[src/rtl/flit_injector_pkg.sv]
// Shared link-word definitions for the BLESS ring. The priority comparator,
// the router and the injector all decode the same control word layout.
package flit_injector_pkg;

  // Field widths of the link control word and payload.
  localparam int AGE_W     = 8;
  localparam int SRC_W     = 4;
  localparam int DEST_W    = 4;
  localparam int DATA_W    = 16;
  localparam int SPARE_W   = 3;
  localparam int CONTROL_W = SPARE_W + DEST_W + SRC_W + AGE_W + 1;

  // Field positions inside the control word (LSB first).
  localparam int VALID_F   = 0;
  localparam int AGE_LSB   = 1;
  localparam int SRC_LSB   = AGE_LSB + AGE_W;
  localparam int DEST_LSB  = SRC_LSB + SRC_W;
  localparam int SPARE_LSB = DEST_LSB + DEST_W;

  // Ages stop counting here instead of wrapping back to a "young" value.
  localparam logic [AGE_W-1:0] AGE_MAX = '1;

  // Control word as seen on the link; member order matches the field positions.
  typedef struct packed {
    logic [SPARE_W-1:0] spare;
    logic [DEST_W-1:0]  dest;
    logic [SRC_W-1:0]   src;
    logic [AGE_W-1:0]   age;
    logic               valid;
  } ctrl_t;

  // What the output stage loads at the next edge.
  typedef enum logic [1:0] {
    SLOT_IDLE    = 2'd0,
    SLOT_TRANSIT = 2'd1,
    SLOT_INJECT  = 2'd2
  } slot_sel_e;

  // Saturating one-step age increment.
  function automatic logic [AGE_W-1:0] age_sat_inc(input logic [AGE_W-1:0] age);
    return (age == AGE_MAX) ? AGE_MAX : age + 1'b1;
  endfunction

endpackage

[src/rtl/flit_injector_inj_queue.sv]
// Injection queue: circular buffer of {dest, data, wait_age}. Every waiting
// entry ages by one (saturating) per cycle so a starved flit enters the ring
// with a high priority.
module inj_queue
  import flit_injector_pkg::*;
#(
  parameter int DEPTH = 4,
  parameter int CNT_W = 3
) (
  input  logic              clk,
  input  logic              reset,
  input  logic              push,
  input  logic [DEST_W-1:0] push_dest,
  input  logic [DATA_W-1:0] push_data,
  input  logic              pop,
  output logic [DEST_W-1:0] head_dest,
  output logic [DATA_W-1:0] head_data,
  output logic [AGE_W-1:0]  head_age,
  output logic [CNT_W-1:0]  count
);

  localparam int PTR_W = (DEPTH > 1) ? $clog2(DEPTH) : 1;

  logic [PTR_W-1:0]  wr_ptr_reg;
  logic [PTR_W-1:0]  rd_ptr_reg;
  logic [CNT_W-1:0]  count_reg;
  logic [CNT_W-1:0]  count_next;
  logic              push_ok;
  logic              pop_ok;

  logic [DEST_W-1:0] dest_mem [DEPTH];
  logic [DATA_W-1:0] data_mem [DEPTH];
  logic [AGE_W-1:0]  age_reg  [DEPTH];
  logic [AGE_W-1:0]  age_next [DEPTH];

  // Guard against misuse: never overrun a full buffer or underrun an empty one.
  assign push_ok = push && (count_reg < CNT_W'(DEPTH));
  assign pop_ok  = pop && (count_reg != '0);

  // Occupancy follows push/pop; a simultaneous push and pop leaves it unchanged.
  always_comb begin
    count_next = count_reg;
    case ({push_ok, pop_ok})
      2'b10:   count_next = count_reg + 1'b1;
      2'b01:   count_next = count_reg - 1'b1;
      default: count_next = count_reg;
    endcase
  end

  // Pointers and occupancy; DEPTH is a power of two so pointers wrap naturally.
  always_ff @(posedge clk or posedge reset) begin
    if (reset) begin
      wr_ptr_reg <= '0;
      rd_ptr_reg <= '0;
      count_reg  <= '0;
    end else begin
      if (push_ok) wr_ptr_reg <= wr_ptr_reg + 1'b1;
      if (pop_ok)  rd_ptr_reg <= rd_ptr_reg + 1'b1;
      count_reg <= count_next;
    end
  end

  // Payload storage needs no reset: only entries inside the occupancy window are read.
  always_ff @(posedge clk) begin
    if (push_ok) begin
      dest_mem[wr_ptr_reg] <= push_dest;
      data_mem[wr_ptr_reg] <= push_data;
    end
  end

  // Per-entry wait-age update: a fresh push starts at 0, a waiting entry ages.
  generate
    for (genvar gi = 0; gi < DEPTH; gi++) begin : g_age
      logic [PTR_W-1:0] offset;
      logic             occupied;
      logic             popped;
      logic             pushed;

      assign offset   = PTR_W'(gi) - rd_ptr_reg;
      assign occupied = CNT_W'(offset) < count_reg;
      assign popped   = pop_ok && (rd_ptr_reg == PTR_W'(gi));
      assign pushed   = push_ok && (wr_ptr_reg == PTR_W'(gi));
      assign age_next[gi] = pushed                 ? '0 :
                            (occupied && !popped)  ? age_sat_inc(age_reg[gi]) :
                                                     age_reg[gi];
    end
  endgenerate

  // Wait-age registers, kept resettable so a discarded queue holds no stale age.
  always_ff @(posedge clk or posedge reset) begin
    if (reset) begin
      for (int i = 0; i < DEPTH; i++) age_reg[i] <= '0;
    end else begin
      for (int i = 0; i < DEPTH; i++) age_reg[i] <= age_next[i];
    end
  end

  assign head_dest = dest_mem[rd_ptr_reg];
  assign head_data = data_mem[rd_ptr_reg];
  assign head_age  = age_reg[rd_ptr_reg];
  assign count     = count_reg;

endmodule

[src/rtl/flit_injector.sv]
// Local injection point of a bufferless ring node. A queued local flit takes
// an empty link slot; otherwise the transit flit passes through one hop older.
// All link outputs are registered.
module flit_injector
  import flit_injector_pkg::*;
#(
  parameter int NODE_ID = 0,
  parameter int DEPTH   = 4,
  parameter int CNT_W   = 3
) (
  input  logic                 clk,
  input  logic                 reset,
  input  logic                 inj_valid,
  output logic                 inj_ready,
  input  logic [DEST_W-1:0]    inj_dest,
  input  logic [DATA_W-1:0]    inj_data,
  input  logic [CONTROL_W-1:0] link_ctrl_in,
  input  logic [DATA_W-1:0]    link_data_in,
  output logic [CONTROL_W-1:0] link_ctrl_out,
  output logic [DATA_W-1:0]    link_data_out,
  output logic                 inject_fire,
  output logic [CNT_W-1:0]     fifo_count
);

  ctrl_t             link_ctrl;
  ctrl_t             ctrl_next;
  ctrl_t             ctrl_out_reg;
  logic [DATA_W-1:0] data_next;
  logic [DATA_W-1:0] data_out_reg;
  logic              fire_next;
  logic              fire_reg;
  slot_sel_e         slot_sel;

  logic              slot_free;
  logic              queue_nonempty;
  logic              do_push;
  logic              do_inject;
  logic [CNT_W-1:0]  count;
  logic [DEST_W-1:0] head_dest;
  logic [DATA_W-1:0] head_data;
  logic [AGE_W-1:0]  head_age;

  assign link_ctrl      = ctrl_t'(link_ctrl_in);
  assign slot_free      = ~link_ctrl.valid;
  assign queue_nonempty = (count != '0);
  // Ready comes only from the registered count, so a pop never raises it early.
  assign inj_ready      = (count < CNT_W'(DEPTH));
  assign do_push        = inj_valid && inj_ready;
  assign do_inject      = slot_free && queue_nonempty;

  inj_queue #(
    .DEPTH (DEPTH),
    .CNT_W (CNT_W)
  ) u_queue (
    .clk       (clk),
    .reset     (reset),
    .push      (do_push),
    .push_dest (inj_dest),
    .push_data (inj_data),
    .pop       (do_inject),
    .head_dest (head_dest),
    .head_data (head_data),
    .head_age  (head_age),
    .count     (count)
  );

  // Slot decision: a valid transit flit always wins; an empty slot takes the queue head.
  always_comb begin
    slot_sel = SLOT_IDLE;
    if (!slot_free) begin
      slot_sel = SLOT_TRANSIT;
    end else if (queue_nonempty) begin
      slot_sel = SLOT_INJECT;
    end
  end

  // Build the next output word for the chosen slot content.
  always_comb begin
    ctrl_next = '0;
    data_next = '0;
    fire_next = 1'b0;
    case (slot_sel)
      SLOT_TRANSIT: begin
        ctrl_next     = link_ctrl;
        ctrl_next.age = age_sat_inc(link_ctrl.age);
        data_next     = link_data_in;
      end
      SLOT_INJECT: begin
        ctrl_next.valid = 1'b1;
        ctrl_next.age   = head_age;
        ctrl_next.src   = SRC_W'(NODE_ID);
        ctrl_next.dest  = head_dest;
        data_next       = head_data;
        fire_next       = 1'b1;
      end
      default: begin
        ctrl_next = '0;
        data_next = '0;
        fire_next = 1'b0;
      end
    endcase
  end

  // Registered output stage towards the router input port.
  always_ff @(posedge clk or posedge reset) begin
    if (reset) begin
      ctrl_out_reg <= '0;
      data_out_reg <= '0;
      fire_reg     <= 1'b0;
    end else begin
      ctrl_out_reg <= ctrl_next;
      data_out_reg <= data_next;
      fire_reg     <= fire_next;
    end
  end

  assign link_ctrl_out = ctrl_out_reg;
  assign link_data_out = data_out_reg;
  assign inject_fire   = fire_reg;
  assign fifo_count    = count;

endmodule

[config.mk]
export PLATFORM = ihp-sg13g2
export DESIGN_NAME = flit_injector
export DESIGN_NICKNAME = d
export VERILOG_FILES = /design/src/rtl/flit_injector_pkg.sv /design/src/rtl/flit_injector_inj_queue.sv /design/src/rtl/flit_injector.sv
export SDC_FILE = /design/constraint.sdc
export NUM_CORES = 1
export LEC_CHECK = 0
export BUFFER_PORTS_ARGS = -buffer_cell sg13g2_buf_1
export CORE_MARGIN = 20
export CORE_UTILIZATION = 30
export DETAILED_ROUTE_END_ITERATION = 6
export GPL_ROUTABILITY_DRIVEN = 0
export PLACE_DENSITY = 0.53
export SLEW_MARGIN = 20
export SYNTH_ARGS = -nofsm -noshare
export SYNTH_HDL_FRONTEND = slang
export SYNTH_HIERARCHICAL = 1
export SYNTH_SLANG_ARGS = --single-unit
[constraint.sdc]
create_clock -name clk -period 4.23 [get_ports clk]
set_clock_uncertainty 0.2 [all_clocks]
set_input_delay 0.6345 -clock clk [delete_from_list [all_inputs] [get_ports clk]]
set_output_delay 0.6345 -clock clk [all_outputs]
set_load 0.01 [all_outputs]
### After elaboration in Yosys (flattened, before gate mapping)

Memory sizes are Yosys's and may differ from the RTL's.
Cells that the tools add are included.

| storage, ports and cells | value |
|---|---|
| memories kept | 2 |
| bits in read-only memories | 0 |
| bits in latches | 0 |
| flip-flop bits (word level) | 76 |
| bits in writable memories | 80 |
| output and inout bits | 41 |

| operators by class | value |
|---|---|
| reductions and logical operators | 28 |
| divide/modulo/power cells | 0 |
| equality and inequality tests | 15 |
| bitwise gates (word level) | 2 |
| mux-type cells | 25 |
| $mul | 0 |
| shift-type cells | 0 |
| $lt $le $gt $ge | 6 |
| $add $sub $neg | 13 |

Memories:

| memory | words | width | read ports | clocked after memory_dff | wr ports | line | source |
|---|---|---|---|---|---|---|---|
| u_queue.data_mem | 4 | 16 | 1 | 0 | 1 | flit_injector_inj_queue.sv:32 | `logic [DATA_W-1:0] data_mem [DEPTH];` |
| u_queue.dest_mem | 4 | 4 | 1 | 0 | 1 | flit_injector_inj_queue.sv:31 | `logic [DEST_W-1:0] dest_mem [DEPTH];` |

Operators by type and width:

| cell | number |
|---|---|
| 2-to-1 mux 8 bit | 15 |
| adder 8 x 1 -> 8 bit, second input constant | 5 |
| equality test 8 bit, second input constant | 5 |
| case mux 17 bit (2 select lines) | 1 |
| case mux 16 bit (2 select lines) | 1 |
| binary-select mux 8 bit (select 2 bit) | 1 |
| logical AND 1 bit | 16 |
| equality test 2 bit, second input constant | 6 |
| < comparator 2 x 3 -> 1 bit | 4 |
| nonzero test 2 bit | 5 |
| equality test 2 x 1 -> 1 bit, second input constant | 4 |
| case mux 3 bit (2 select lines) | 1 |
| adder 2 x 1 -> 2 bit, second input constant | 2 |
| logical NOT 1 bit | 4 |
| logical NOT 2 bit | 2 |
| 2-to-1 mux 2 bit | 2 |
| subtractor 1 x 2 -> 2 bit, first input constant | 2 |
| subtractor 2 bit, first input constant | 2 |
| adder 3 x 1 -> 3 bit, second input constant | 1 |
| greater-or-equal comparator 3 bit, second input constant | 1 |
| < comparator 3 bit, second input constant | 1 |
| 2-to-1 mux 1 bit | 3 |
| 2-to-1 mux 3 bit | 1 |
| inverter 2 -> 3 bit | 1 |
| 3 further kinds | 3 |

### Logic depth before layout (Yosys ltp)

Gate-level depths: netlist of run 1.

| logic depth | value |
|---|---|
| depth in word-level cells | 8 |
| depth in mapped cells | 8 |
| mapped depth without buffers | 6 |

### Cells and area by module

The synthesis of run 1 kept the hierarchy.

By module, submodules not included:

| module | area each (sq um) | cells an instance | instances |
|---|---|---|---|
| inj_queue | 11352.6 | 498 | 1 |
| flit_injector | 2691.8 | 136 | 1 |

### Worst setup path before layout of run 1

OpenSTA, ideal clock, no wires.

| path | value |
|---|---|
| path type | in2reg |
| from | input port link_ctrl_in[0] |
| to | register u_queue/age_reg[24] (netlist bit) |
| library setup time | 0.134 ns |
| stages | 8 |
| required time | 3.896 ns |
| slack | 2.410 ns |
| data arrival time | 1.486 ns |
| cells stage by stage | buf_4 -> nor2_1 -> buf_2 -> buf_1 -> nor3_1 -> a21o_1 -> a221oi_1 -> a221oi_1 |

| on the way | value |
|---|---|
| word-level cells in the longest chain between the ends | 7 |

RTL lines:

| what | line | source |
|---|---|---|
| from (decl) | flit_injector.sv:17 | `input logic [CONTROL_W-1:0] link_ctrl_in,` |
| inverter 1 bit | flit_injector.sv:44 | `assign slot_free = ~link_ctrl.valid;` |
| logical AND 1 bit | flit_injector.sv:49 | `assign do_inject = slot_free && queue_nonempty;` |
| net do_inject | flit_injector.sv:37 | `logic do_inject;` |
| logical AND 1 bit | flit_injector_inj_queue.sv:38 | `assign pop_ok = pop && (count_reg != '0);` |
| logical AND 1 bit | flit_injector_inj_queue.sv:81 | `assign popped = pop_ok && (rd_ptr_reg == PTR_W'(gi));` |
| logical NOT 1 bit | flit_injector_inj_queue.sv:84 | `(occupied && !popped) ? age_sat_inc(age_reg[gi]) :` |
| logical AND 1 bit | flit_injector_inj_queue.sv:84 |  |
| nonzero test 2 bit (no source line) | - |  |
| to (decl) | flit_injector_inj_queue.sv:33 | `logic [AGE_W-1:0] age_reg [DEPTH];` |

The timed path passes the listed nets, and every way through them passes these cells.
A chain may end at the register's enable or synchronous reset.

### Final worst setup path of run 1

| path | value |
|---|---|
| from | register u_queue.count_reg[2], in the netlist u_queue/count[2] |
| to | memory u_queue.data_mem[2][15] |

| on the way | value |
|---|---|
| word-level cells in the longest chain between the ends | 5 |

RTL lines:

| what | line | source |
|---|---|---|
| from (decl) | flit_injector_inj_queue.sv:26 | `logic [CNT_W-1:0] count_reg;` |
| from (signal assigned) | flit_injector_inj_queue.sv:59 | `count_reg <= count_next;` |
| < comparator 3 bit | flit_injector.sv:47 | `assign inj_ready = (count < CNT_W'(DEPTH));` |
| logical AND 1 bit | flit_injector.sv:48 | `assign do_push = inj_valid && inj_ready;` |
| net do_push | flit_injector.sv:36 | `logic do_push;` |
| logical AND 1 bit | flit_injector_inj_queue.sv:37 | `assign push_ok = push && (count_reg < CNT_W'(DEPTH));` |
| 2-to-1 mux 1 bit | flit_injector_inj_queue.sv:65 | `if (push_ok) begin` |
| 2-to-1 mux 1 bit (implied by the code) | flit_injector_inj_queue.sv:67 | `data_mem[wr_ptr_reg] <= push_data;` |
| to (decl) | flit_injector_inj_queue.sv:32 |  |

The timed path passes the listed nets, and every way through them passes these cells.

==> key figures, run 1 <==
Timing
  – Fin. Hold Viols: 0
  – Final setup margin: 1.986 ns
  – Worst Tran Pin Value: 0.4597 ns
  – Final Setup Violations: 0
  – RSZ-0062 raised after global routing: no
  – TNS Setup: 0 ns
  – Max Fclk: 0.4456 GHz
  – Min cycle time layout: 2.244 ns
  – Max-fanout violation count: 1
  – Min Hold Slack: 0.1147 ns
  – Max-slew violations: 0
  – Slew HR: 81.67%
  – Fin crit share: 53.05%

Routing
  – DRT Pass-1 Iters: 4
  – Final ANT Viol Nets: 0
  – Routed vias: 5362
  – Vias per Instance: 6.128
  – Final WL: 26800 um
  – DRC Markers: 0
  – DRT iter0 DRCs: 164
  – Average wire per standard cell: 30.62 um

Global routing
  – First-pass GRT wire length: 40680 um
  – Initial antenna violation count: 0
  – Gr usage total: 5.410%
  – Largest net degree at the start of global routing: 17
  – Vias in the first global route: 5768
  – Gr ovfl total: 0

Final layout
  – Final Cell Area: 0.01653 mm^2
  – Final #Nets: 932
  – P&R area growth vs syn: 17.70%
  – Largest register FFs: 64
  – Fin util: 36.15%
  – Fraction of layout cells with a size suffix above 1: 7.086%
  – Diode count: 0
  – Fill count: 2845
  – Final cell count without fillers: 875
  – Register Area: 0.007642 mm^2
  – Footprint of the multi-input gates: 0.005371 mm^2

Logic synthesis
  – Cells after Synth: 634
  – Ys flop type: dfrbpq_1
  – Multiplexer share of the synthesized area: 18.84%
  – Main combinational cell family by area after synthesis: multiplexers
  – Synth Register Bits: 156
  – Post-synthesis simple-gate area fraction: 11.85%
  – Yosys warning total: 4
  – Synth top cells by count: dfrbpq_1, mux2_1, inv_1
  – Syn Area/Cell: 22.15 um^2
  – Leading post-synthesis cells by cell area: dfrbpq_1, mux2_1, mux4_1, buf_8, a221oi_1
  – Post-synthesis sequential area ratio: 54.41%
  – Unique masters post-synth: 40
  – Largest area contributor in the netlist: dfrbpq_1
  – XOR/XNOR share of the synthesized area: 0.5168%
  – Most numerous cell in the Yosys netlist: dfrbpq_1
  – Area share of the leading cell type in the synthesized netlist: 54.41%
  – Post-Syn Area: 0.01405 mm^2
  – Post-synthesis compound-gate area fraction: 7.035%

Clock tree
  – CTS H-tree lvls: 5
  – Clk sinks: 156
  – Clock latency at the later pin of the worst-skew pair: 0.37 ns
  – Post-CTS sizing: 0
  – Root Driver: buf_8
  – CTS Hold Bufs: 0
  – CTS tree: built
  – Maximum clock path buffer count: 3
  – Cts bufs inserted: 49
  – Worst-path clk slew: 0.03 ns
  – Post CTS Setup Buffer Count: 0

Power
  – Leak pwr: 1926 nW
  – Maximum vdd drop: 4.508 mV
  – Power after layout: 6.251 mW
  – PwrDens: 378.2 mW/mm^2

Floorplan
  – I/O pin count: 100
  – Die ar.: 0.06573 mm^2
  – Tap Count: 0
  – Initial Util: 30.72%
  – Die span in y: 256.4 um
  – FP Rows: 56
  – Total core area: 0.04572 mm^2
  – Die Span X: 256.4 um

Worst setup path
  – Worst Path Arrival: 2.29 ns
  – Reg2reg start: u_queue/count[2]$_DFFE_PP0P_
  – Worst Path Max Fanout: 8
  – Startpoint Class: flip-flop
  – Critical Path RT: 4.27 ns
  – CP Capture Type: flip-flop
  – WS Path Type: reg2reg
  – R2R Setup Slk: 1.99 ns
  – Critical path startpoint: u_queue/count[2]$_DFFE_PP0P_

Placed design
  – Pre-CTS WS: 1.591 ns
  – Buffers added on ports: 99
  – Placed inst area: 0.01501 mm^2
  – Half-perimeter wire length after placement: 20320 um
  – Placed Cells: 822

Hold path
  – Hold Path Origin: u_queue/dest_mem[2][0]$_DFFE_PP_
  – Hold Path Class: reg2reg

Run
  – Max-Cap Viols: 0

Run status
  – Status: finished with violations
  – Violations in the final reports: max-fanout violations
==> layout make-up <==
class / count / area share (%)
inverter: 51 / 1.690
sequential: 156 / 46.23
clock inverter: 4 / 0.1317
multi-input combinational: 379 / 32.49
clock buffer: 49 / 9.099
timing repair buffer: 156 / 6.849
tie: 80 / 3.512
==> power by group <==
part	internal [mW]	switching (mW)
logic	0.820	0.689
registers	2.84	0.276
clock network	1.12	0.498
==> metal layers <==
layer   global-route usage (%)  vias up  wire (um)
Metal1                       -     2851          -
Metal2                   12.36     2450      13550
Metal3                   9.510       61      12950
Metal4                 0.03988        0        297
Metal5                       0        -          0
==> path summary, 6_finish.rpt <==
| path | endpoint | depth (start not counted) |
|---|---|---|
| min | u_queue/dest_mem[2][0]$_DFFE_PP_ | 1 |
| min reg2reg | u_queue/dest_mem[2][0]$_DFFE_PP_ | 1 |
| max reg2reg | u_queue/data_mem[2][15]$_DFFE_PP_ | 7 |
| min in group asynchronous | inject_fire$_DFF_PP0_ | 2 |
| max in group asynchronous | link_data_out[9]$_DFF_PP0_ | 4 |
| max | u_queue/data_mem[2][15]$_DFFE_PP_ | 7 |
==> cells by family after synthesis <==
group                     count (synthesis)
buffers and inverters                    98
other                                     1
AOI/OAI and AO/OA                        89
muxes                                   115
and+or+nand+nor                         170
xor gates and xnor gates                  5
DFF                                     156
==> worst max-delay path, stage by stage (launching register included) <==
cell      delay [ns]
dfrbpq_1        0.21
buf_1           0.17
nor2b_1         0.24
nand2b_1        0.16
nor3_1          0.39
buf_1           0.27
buf_1           0.27
mux2_1          0.21
==> cell usage in the layout (no fill, tap or decap), drive strengths merged, types with 5 or more instances in the layout <==
| cell type | count |
|---|---|
| buf | 205 |
| dfrbpq | 156 |
| mux2 | 87 |
| tiehi | 80 |
| inv | 55 |
| mux4 | 28 |
| nor3 | 24 |
| a22oi | 23 |
| and2 | 23 |
| nand2 | 22 |
| a221oi | 21 |
| a21oi | 21 |
| o21ai | 20 |
| nor2 | 17 |
| nor2b | 16 |
| nand3 | 14 |
| nand4 | 14 |
| and4 | 12 |
| nand2b | 9 |
| or3 | 5 |
| and3 | 5 |
(Power assumes the default switching activity.)
==> run 2, diff against run 1 <==
clock period = 2.3 ns   (was 4.23 ns; I/O delays follow)
==> key figures, run 2 (synthesized netlist as in run 1, its figures left out) <==
Run status
  – Status: finished with violations
  – Violations in the final reports: max-fanout violations

Timing
  – Fin crit share: 77.42% (+24 points)
  – Slew HR: 82.70% (+1.0 points)
  – Max-fanout violation count: 1 (unchanged)
  – Max Fclk: 0.5616 GHz (+26%)
  – Max-slew violations: 0 (unchanged)
  – TNS Setup: 0 ns (unchanged)
  – Min cycle time layout: 1.781 ns (-0.4633 ns)
  – Worst Tran Pin Value: 0.4337 ns (-0.02603 ns)
  – Min Hold Slack: 0.01721 ns (-0.09745 ns)
  – RSZ-0062 raised after global routing: no
  – Fin. Hold Viols: 0 (unchanged)
  – Final Setup Violations: 0 (unchanged)

Worst setup path
  – Worst Path Arrival: 1.83 ns (-0.46 ns)
  – R2R Setup Slk: 0.52 ns (-1.47 ns)
  – R2R depth: 6 (-1)
  – Startpoint Class: flip-flop
  – CP Capture Type: flip-flop
  – Reg2reg start: u_queue/count[2]$_DFFE_PP0P_
  – WS Path Type: reg2reg
  – Critical path startpoint: u_queue/count[2]$_DFFE_PP0P_
  – Critical Path RT: 2.35 ns (-1.92 ns)
  – Worst Path Max Fanout: 6 (-2)

Routing
  – Final ANT Viol Nets: 0 (unchanged)
  – DRT Pass-1 Iters: 5 (+1)
  – Routed vias: 5565 (+3.8%)
  – Metal2 Routed Length: 13940 um (+2.9%)
  – Final WL: 27510 um (+2.6%)
  – Vias per Instance: 6.055 (-1.2%)
  – Routed length on Metal4: 330 um (+11%)
  – Average wire per standard cell: 29.93 um (-2.3%)
  – Metal3 Routed Length: 13230 um (+2.2%)
  – DRT iter0 DRCs: 200 (+22%)
  – DRC Markers: 0 (unchanged)

Hold path
  – Hold Path Class: in2reg
  – Hold Path Origin: link_data_in[14]
  – Worst Hold Depth: 3 (+2)

Clock tree
  – Worst-path clk slew: 0.03 ns (about the same)
  – Maximum clock path buffer count: 3 (unchanged)
  – Post-CTS sizing: 0 (unchanged)
  – CTS tree: built
  – Post CTS Setup Buffer Count: 0 (unchanged)
  – CTS H-tree lvls: 5 (unchanged)
  – Clk sinks: 156 (unchanged)
  – Clock latency at the later pin of the worst-skew pair: 0.37 ns (about the same)
  – Cts bufs inserted: 49 (unchanged)
  – CTS Hold Bufs: 35 (+35)
  – Root Driver: buf_8

Final layout
  – Most frequent cells in the layout: dfrbpq_1, buf_1, mux2_1
  – Fraction of layout cells with a size suffix above 1: 8.270% (+1.2 points)
  – Fill count: 2791 (-1.9%)
  – Register Area: 0.007642 mm^2 (unchanged)
  – Footprint of the multi-input gates: 0.005371 mm^2 (unchanged)
  – Largest register FFs: 64 (unchanged)
  – Diode count: 0 (unchanged)
  – Commonest non-fill, non-tap cell in the layout: dfrbpq_1
  – P&R area growth vs syn: 23.07%
  – Final #Nets: 976 (+4.7%)

Power
  – Power after layout: 11.55 mW (+85%)
  – PwrDens: 668.2 mW/mm^2 (+77%)
  – Maximum vdd drop: 12.61 mV (+180%)
  – Leak pwr: 1897 nW (-1.5%)

Floorplan
  – FP Rows: 56 (unchanged)
  – Die Span X: 256.4 um (unchanged)
  – Tap Count: 0 (unchanged)
  – Initial Util: 30.72% (unchanged)
  – Die ar.: 0.06573 mm^2 (unchanged)
  – Total core area: 0.04572 mm^2 (unchanged)
  – Die span in y: 256.4 um (unchanged)
  – I/O pin count: 100 (unchanged)

Run
  – Max-Cap Viols: 0 (unchanged)

Global routing
  – Largest net degree at the start of global routing: 17 (unchanged)
  – Vias in the first global route: 5897 (+2.2%)
  – Gr ovfl total: 0 (unchanged)
  – Initial antenna violation count: 0 (unchanged)
  – First-pass GRT wire length: 41750 um (+2.6%)
  – Gr usage total: 5.551% (+0.14 points)

Placed design
  – Buffers added on ports: 99 (unchanged)
  – Half-perimeter wire length after placement: 20590 um (+1.3%)
-- run 2: area by class of cell --
class	instances	share of cell area, %
multi-input cells	379	31.07
repair buffers	200	10.92
inverters	51	1.616
flip-flops and latches	156	44.21
tie cells	80	3.359
clock buffers	49	8.702
clock inverters	4	0.1260
-- run 2: power breakdown --
part | internal [mW] | switching [mW]
Combinational | 1.56 | 1.26
Clock | 2.07 | 0.933
Sequential | 5.23 | 0.503
-- run 2: worst paths after layout --
path / endpoint
max: u_queue/data_mem[2][8]$_DFFE_PP_
max in group asynchronous: link_ctrl_out[10]$_DFF_PP0_
min: link_data_out[14]$_DFF_PP0_
min reg2reg: u_queue/age_reg[2]$_DFFE_PP0P_
min in group asynchronous: u_queue/age_reg[26]$_DFFE_PP0P_
max reg2reg: u_queue/data_mem[2][8]$_DFFE_PP_
-- run 2: layer usage --
metal | part of all wire (%) | global-route usage (%) | vias up
Metal1 | - | - | 2940
Metal3 | 48 | 9.572 | 65
Metal4 | 1.2 | 0 | 0
Metal5 | 0 | 0 | -
Metal2 | 51 | 12.96 | 2560
-- run 2: worst max-delay path: stages, from the launching register on --
cell,delay [ns]
dfrbpq_1,0.18
buf_1,0.11
nor2b_1,0.20
nand2b_1,0.17
nor3_1,0.36
buf_1,0.25
mux2_1,0.20
-- run 2: stage by stage --
| stage | cell area [um^2] | std cells | util (%) | worst slack [ns] |
|---|---|---|---|---|
| 6_report | 17290 | 919 | 37.81 | 0.5193 |
| 5_1_grt | 17290 | 919 | 37.81 | 0.3161 |
| 4_1_cts | 17270 | 918 | 37.77 | 0.4905 |
| 3_5_place_dp | 15170 | 830 | 33.18 | 0.3069 |
| 3_3_place_gp | 15170 | 830 | 33.18 | 0.3247 |
| 2_1_floorplan | 14620 | 713 | - | 0.7695 |
==> run 3, diff against run 2 <==
PLACE_DENSITY = 0.55   (was 0.53)
clock period = 1.6 ns   (was 2.3 ns; I/O delays follow)
==> key figures, run 3 (synthesized netlist as in run 1, its figures left out) <==
Clock tree
  – CTS H-tree lvls: 5 (unchanged)
  – Root Driver: buf_8
  – CTS tree: built
  – Clock latency at the later pin of the worst-skew pair: 0.37 ns (about the same)
  – Worst-path clk slew: 0.03 ns (about the same)
  – Cts bufs inserted: 49 (unchanged)
  – Maximum clock path buffer count: 3 (unchanged)
  – Clk sinks: 156 (unchanged)

Timing
  – Max-slew violations: 0 (unchanged)
  – Final setup margin: 0.03990 ns (-0.4794 ns)
  – Min cycle time layout: 1.560 ns
  – Max-fanout violation count: 1 (unchanged)
  – Fin. Hold Viols: 0 (unchanged)
  – Slew HR: 88.11% (+5.4 points)
  – Max Fclk: 0.6410 GHz
  – Min Hold Slack: 0.01597 ns (-0.001240 ns)
  – Fin crit share: 97.51%
  – Worst Tran Pin Value: 0.2980 ns (-0.1356 ns)
  – Final Setup Violations: 0 (unchanged)
  – RSZ-0062 raised after global routing: no
  – TNS Setup: 0 ns (unchanged)

Final layout
  – P&R area growth vs syn: 28.65%
  – Diode count: 0 (unchanged)
  – Final #Nets: 1033 (+5.8%)
  – Largest register FFs: 64 (unchanged)
  – Register Area: 0.007642 mm^2 (unchanged)
  – Commonest non-fill, non-tap cell in the layout: buf_1
  – Fraction of layout cells with a size suffix above 1: 10.04% (+1.8 points)
  – Fill count: 2734 (-2.0%)
  – Final cell count without fillers: 976 (+6.2%)
  – Most frequent cells in the layout: buf_1, dfrbpq_1, mux2_1
  – Footprint of the multi-input gates: 0.005382 mm^2 (+0.20%)

Floorplan
  – I/O pin count: 100 (unchanged)
  – Tap Count: 0 (unchanged)
  – Total core area: 0.04572 mm^2 (unchanged)
  – Die span in y: 256.4 um (unchanged)
  – Die Span X: 256.4 um (unchanged)
  – Initial Util: 30.72% (unchanged)
  – FP Rows: 56 (unchanged)
  – Die ar.: 0.06573 mm^2 (unchanged)

Worst setup path
  – CP delay by family, top: buffers and inverters
  – Critical path buffer and inverter count: 3 (+1)
  – Slowest stage delay, CP: 0.39 ns (+0.03 ns)
  – Worst path slowest cell: dlygate4sd3_1
  – WS Path Type: in2reg
  – Critical Path RT: 1.66 ns (-0.69 ns)
  – Worst Path Max Fanout: 6 (unchanged)
  – Cell mode on critical path: dlygate4sd3_1
  – CP Capture Type: flip-flop
  – Crit path cell chain: dlygate4sd3_1 > buf_1 > and4_2 > and4_1 > o21ai_1 > dlygate4sd3_1 > nand2_1
  – Worst Path Arrival: 1.62 ns (-0.21 ns)
  – Startpoint Class: primary input

Global routing
  – Largest net degree at the start of global routing: 17 (unchanged)
  – First-pass GRT wire length: 42970 um (+2.9%)
  – Initial antenna violation count: 0 (unchanged)
  – Gr usage total: 5.650% (+0.10 points)
  – Vias in the first global route: 6204 (+5.2%)
  – Gr ovfl total: 0 (unchanged)

Run status
  – Status: finished with violations
  – Violations in the final reports: max-fanout violations

Power
  – PwrDens: 931.1 mW/mm^2 (+39%)
  – Total net switching power: 3.902 mW (+45%)
  – Reg power frac: 49.0% (-0.6 points)
  – Logic pwr share: 25.6% (+1.2 points)
  – Sw Share: 23.19% (-0.16 points)
  – Maximum vdd drop: 15.35 mV (+22%)
  – Clock share of power: 25.4% (-0.6 points)
  – Leak pwr: 1864 nW (-1.8%)
  – Int Power: 12.92 mW (+46%)

Routing
  – Final ANT Viol Nets: 0 (unchanged)
  – Average wire per standard cell: 28.31 um (-5.4%)
  – DRT iter0 DRCs: 198 (-1.0%)
  – Vias per Instance: 5.804 (-4.1%)
  – DRC Markers: 0 (unchanged)
  – Final WL: 27630 um (+0.45%)
  – Routed vias: 5665 (+1.8%)
  – DRT Pass-1 Iters: 4 (-1)

Hold path
  – Hold Path Class: in2reg

Run
  – Max-Cap Viols: 0 (unchanged)

Placed design
  – Buffers added on ports: 99 (unchanged)
  – Placed Cells: 863 (+4.0%)
  – Pre-CTS WS: 0.03084 ns (-0.2760 ns)
  – Half-perimeter wire length after placement: 20950 um (+1.7%)
## run 3: cell count changes in the layout (fill, tap and decap cells not counted), sizes merged
cell	delta
buf	+35
dlygate4sd3	+22
## run 3: what timing repair did
| action | 4_1_cts | 5_1_grt |
|---|---|---|
| hold endpoints to repair | 115 | 1 |
| hold buffers | 57 | 1 |
| setup endpoints to repair | 0 | 11 |
| resized for setup | 0 | 7 |
| setup buffers | 0 | 2 |
## run 3: tightest hold or removal path, cell delays in order
cell and delay, ns:
buf_1 0.06, nor2b_1 0.09, nand3b_1 0.09, xnor2_1 0.07
## run 3: worst paths after layout
| check | start | end | slack [ns] | depth (start not counted) |
|---|---|---|---|---|
| max in group asynchronous | reset | link_ctrl_out[13]$_DFF_PP0_ | 0.49 | 5 |
| hold / removal | inj_valid | u_queue/wr_ptr_reg[1]$_DFFE_PP0P_ | 0.02 | 4 |
| hold reg to reg | u_queue/data_mem[1][0]$_DFFE_PP_ | u_queue/data_mem[1][0]$_DFFE_PP_ | 0.11 | 1 |
| setup / recovery | link_ctrl_in[1] | link_ctrl_out[8]$_DFF_PP0_ | 0.04 | 7 |
| min in group asynchronous | reset | u_queue/age_reg[28]$_DFFE_PP0P_ | 0.32 | 3 |
| setup reg to reg | u_queue/count[1]$_DFFE_PP0P_ | u_queue/age_reg[29]$_DFFE_PP0P_ | 0.10 | 7 |
## run 3: power groups by stage
stage	Clock (mW)	Sequential [mW]	Combinational, mW
finish	4.28	8.24	4.30
global route	4.53	8.41	4.75
CTS	4.35	8.26	4.34
detailed placement	0	8.30	4.23
global placement	0	8.29	4.19
floorplan	0	8.05	3.46
## run 3: final cells by class
class / instances / area share [%]
clock buffers: 49 / 8.324
inverters: 51 / 1.546
repair buffers: 257 / 14.72
clock inverters: 4 / 0.1205
multi-input cells: 379 / 29.78
flip-flops and latches: 156 / 42.29
tie cells: 80 / 3.213
## run 3: routing by layer
layer | vias to the layer above | GRT usage [%] | wire, um
Metal5 | - | 0 | 6
Metal4 | 2 | 0 | 407
Metal3 | 55 | 9.312 | 12710
Metal2 | 2552 | 13.75 | 14510
Metal1 | 3056 | - | -
## run 3: metrics by stage
stage          total power [mW]  utilization (%)  instance area, um^2
2_1_floorplan             11.51                -                14620
3_3_place_gp              12.49            34.04                15560
3_5_place_dp              12.54            34.04                15560
4_1_cts                   16.95            39.41                18020
5_1_grt                   17.68            39.52                18070
6_report                  16.82            39.52                18070
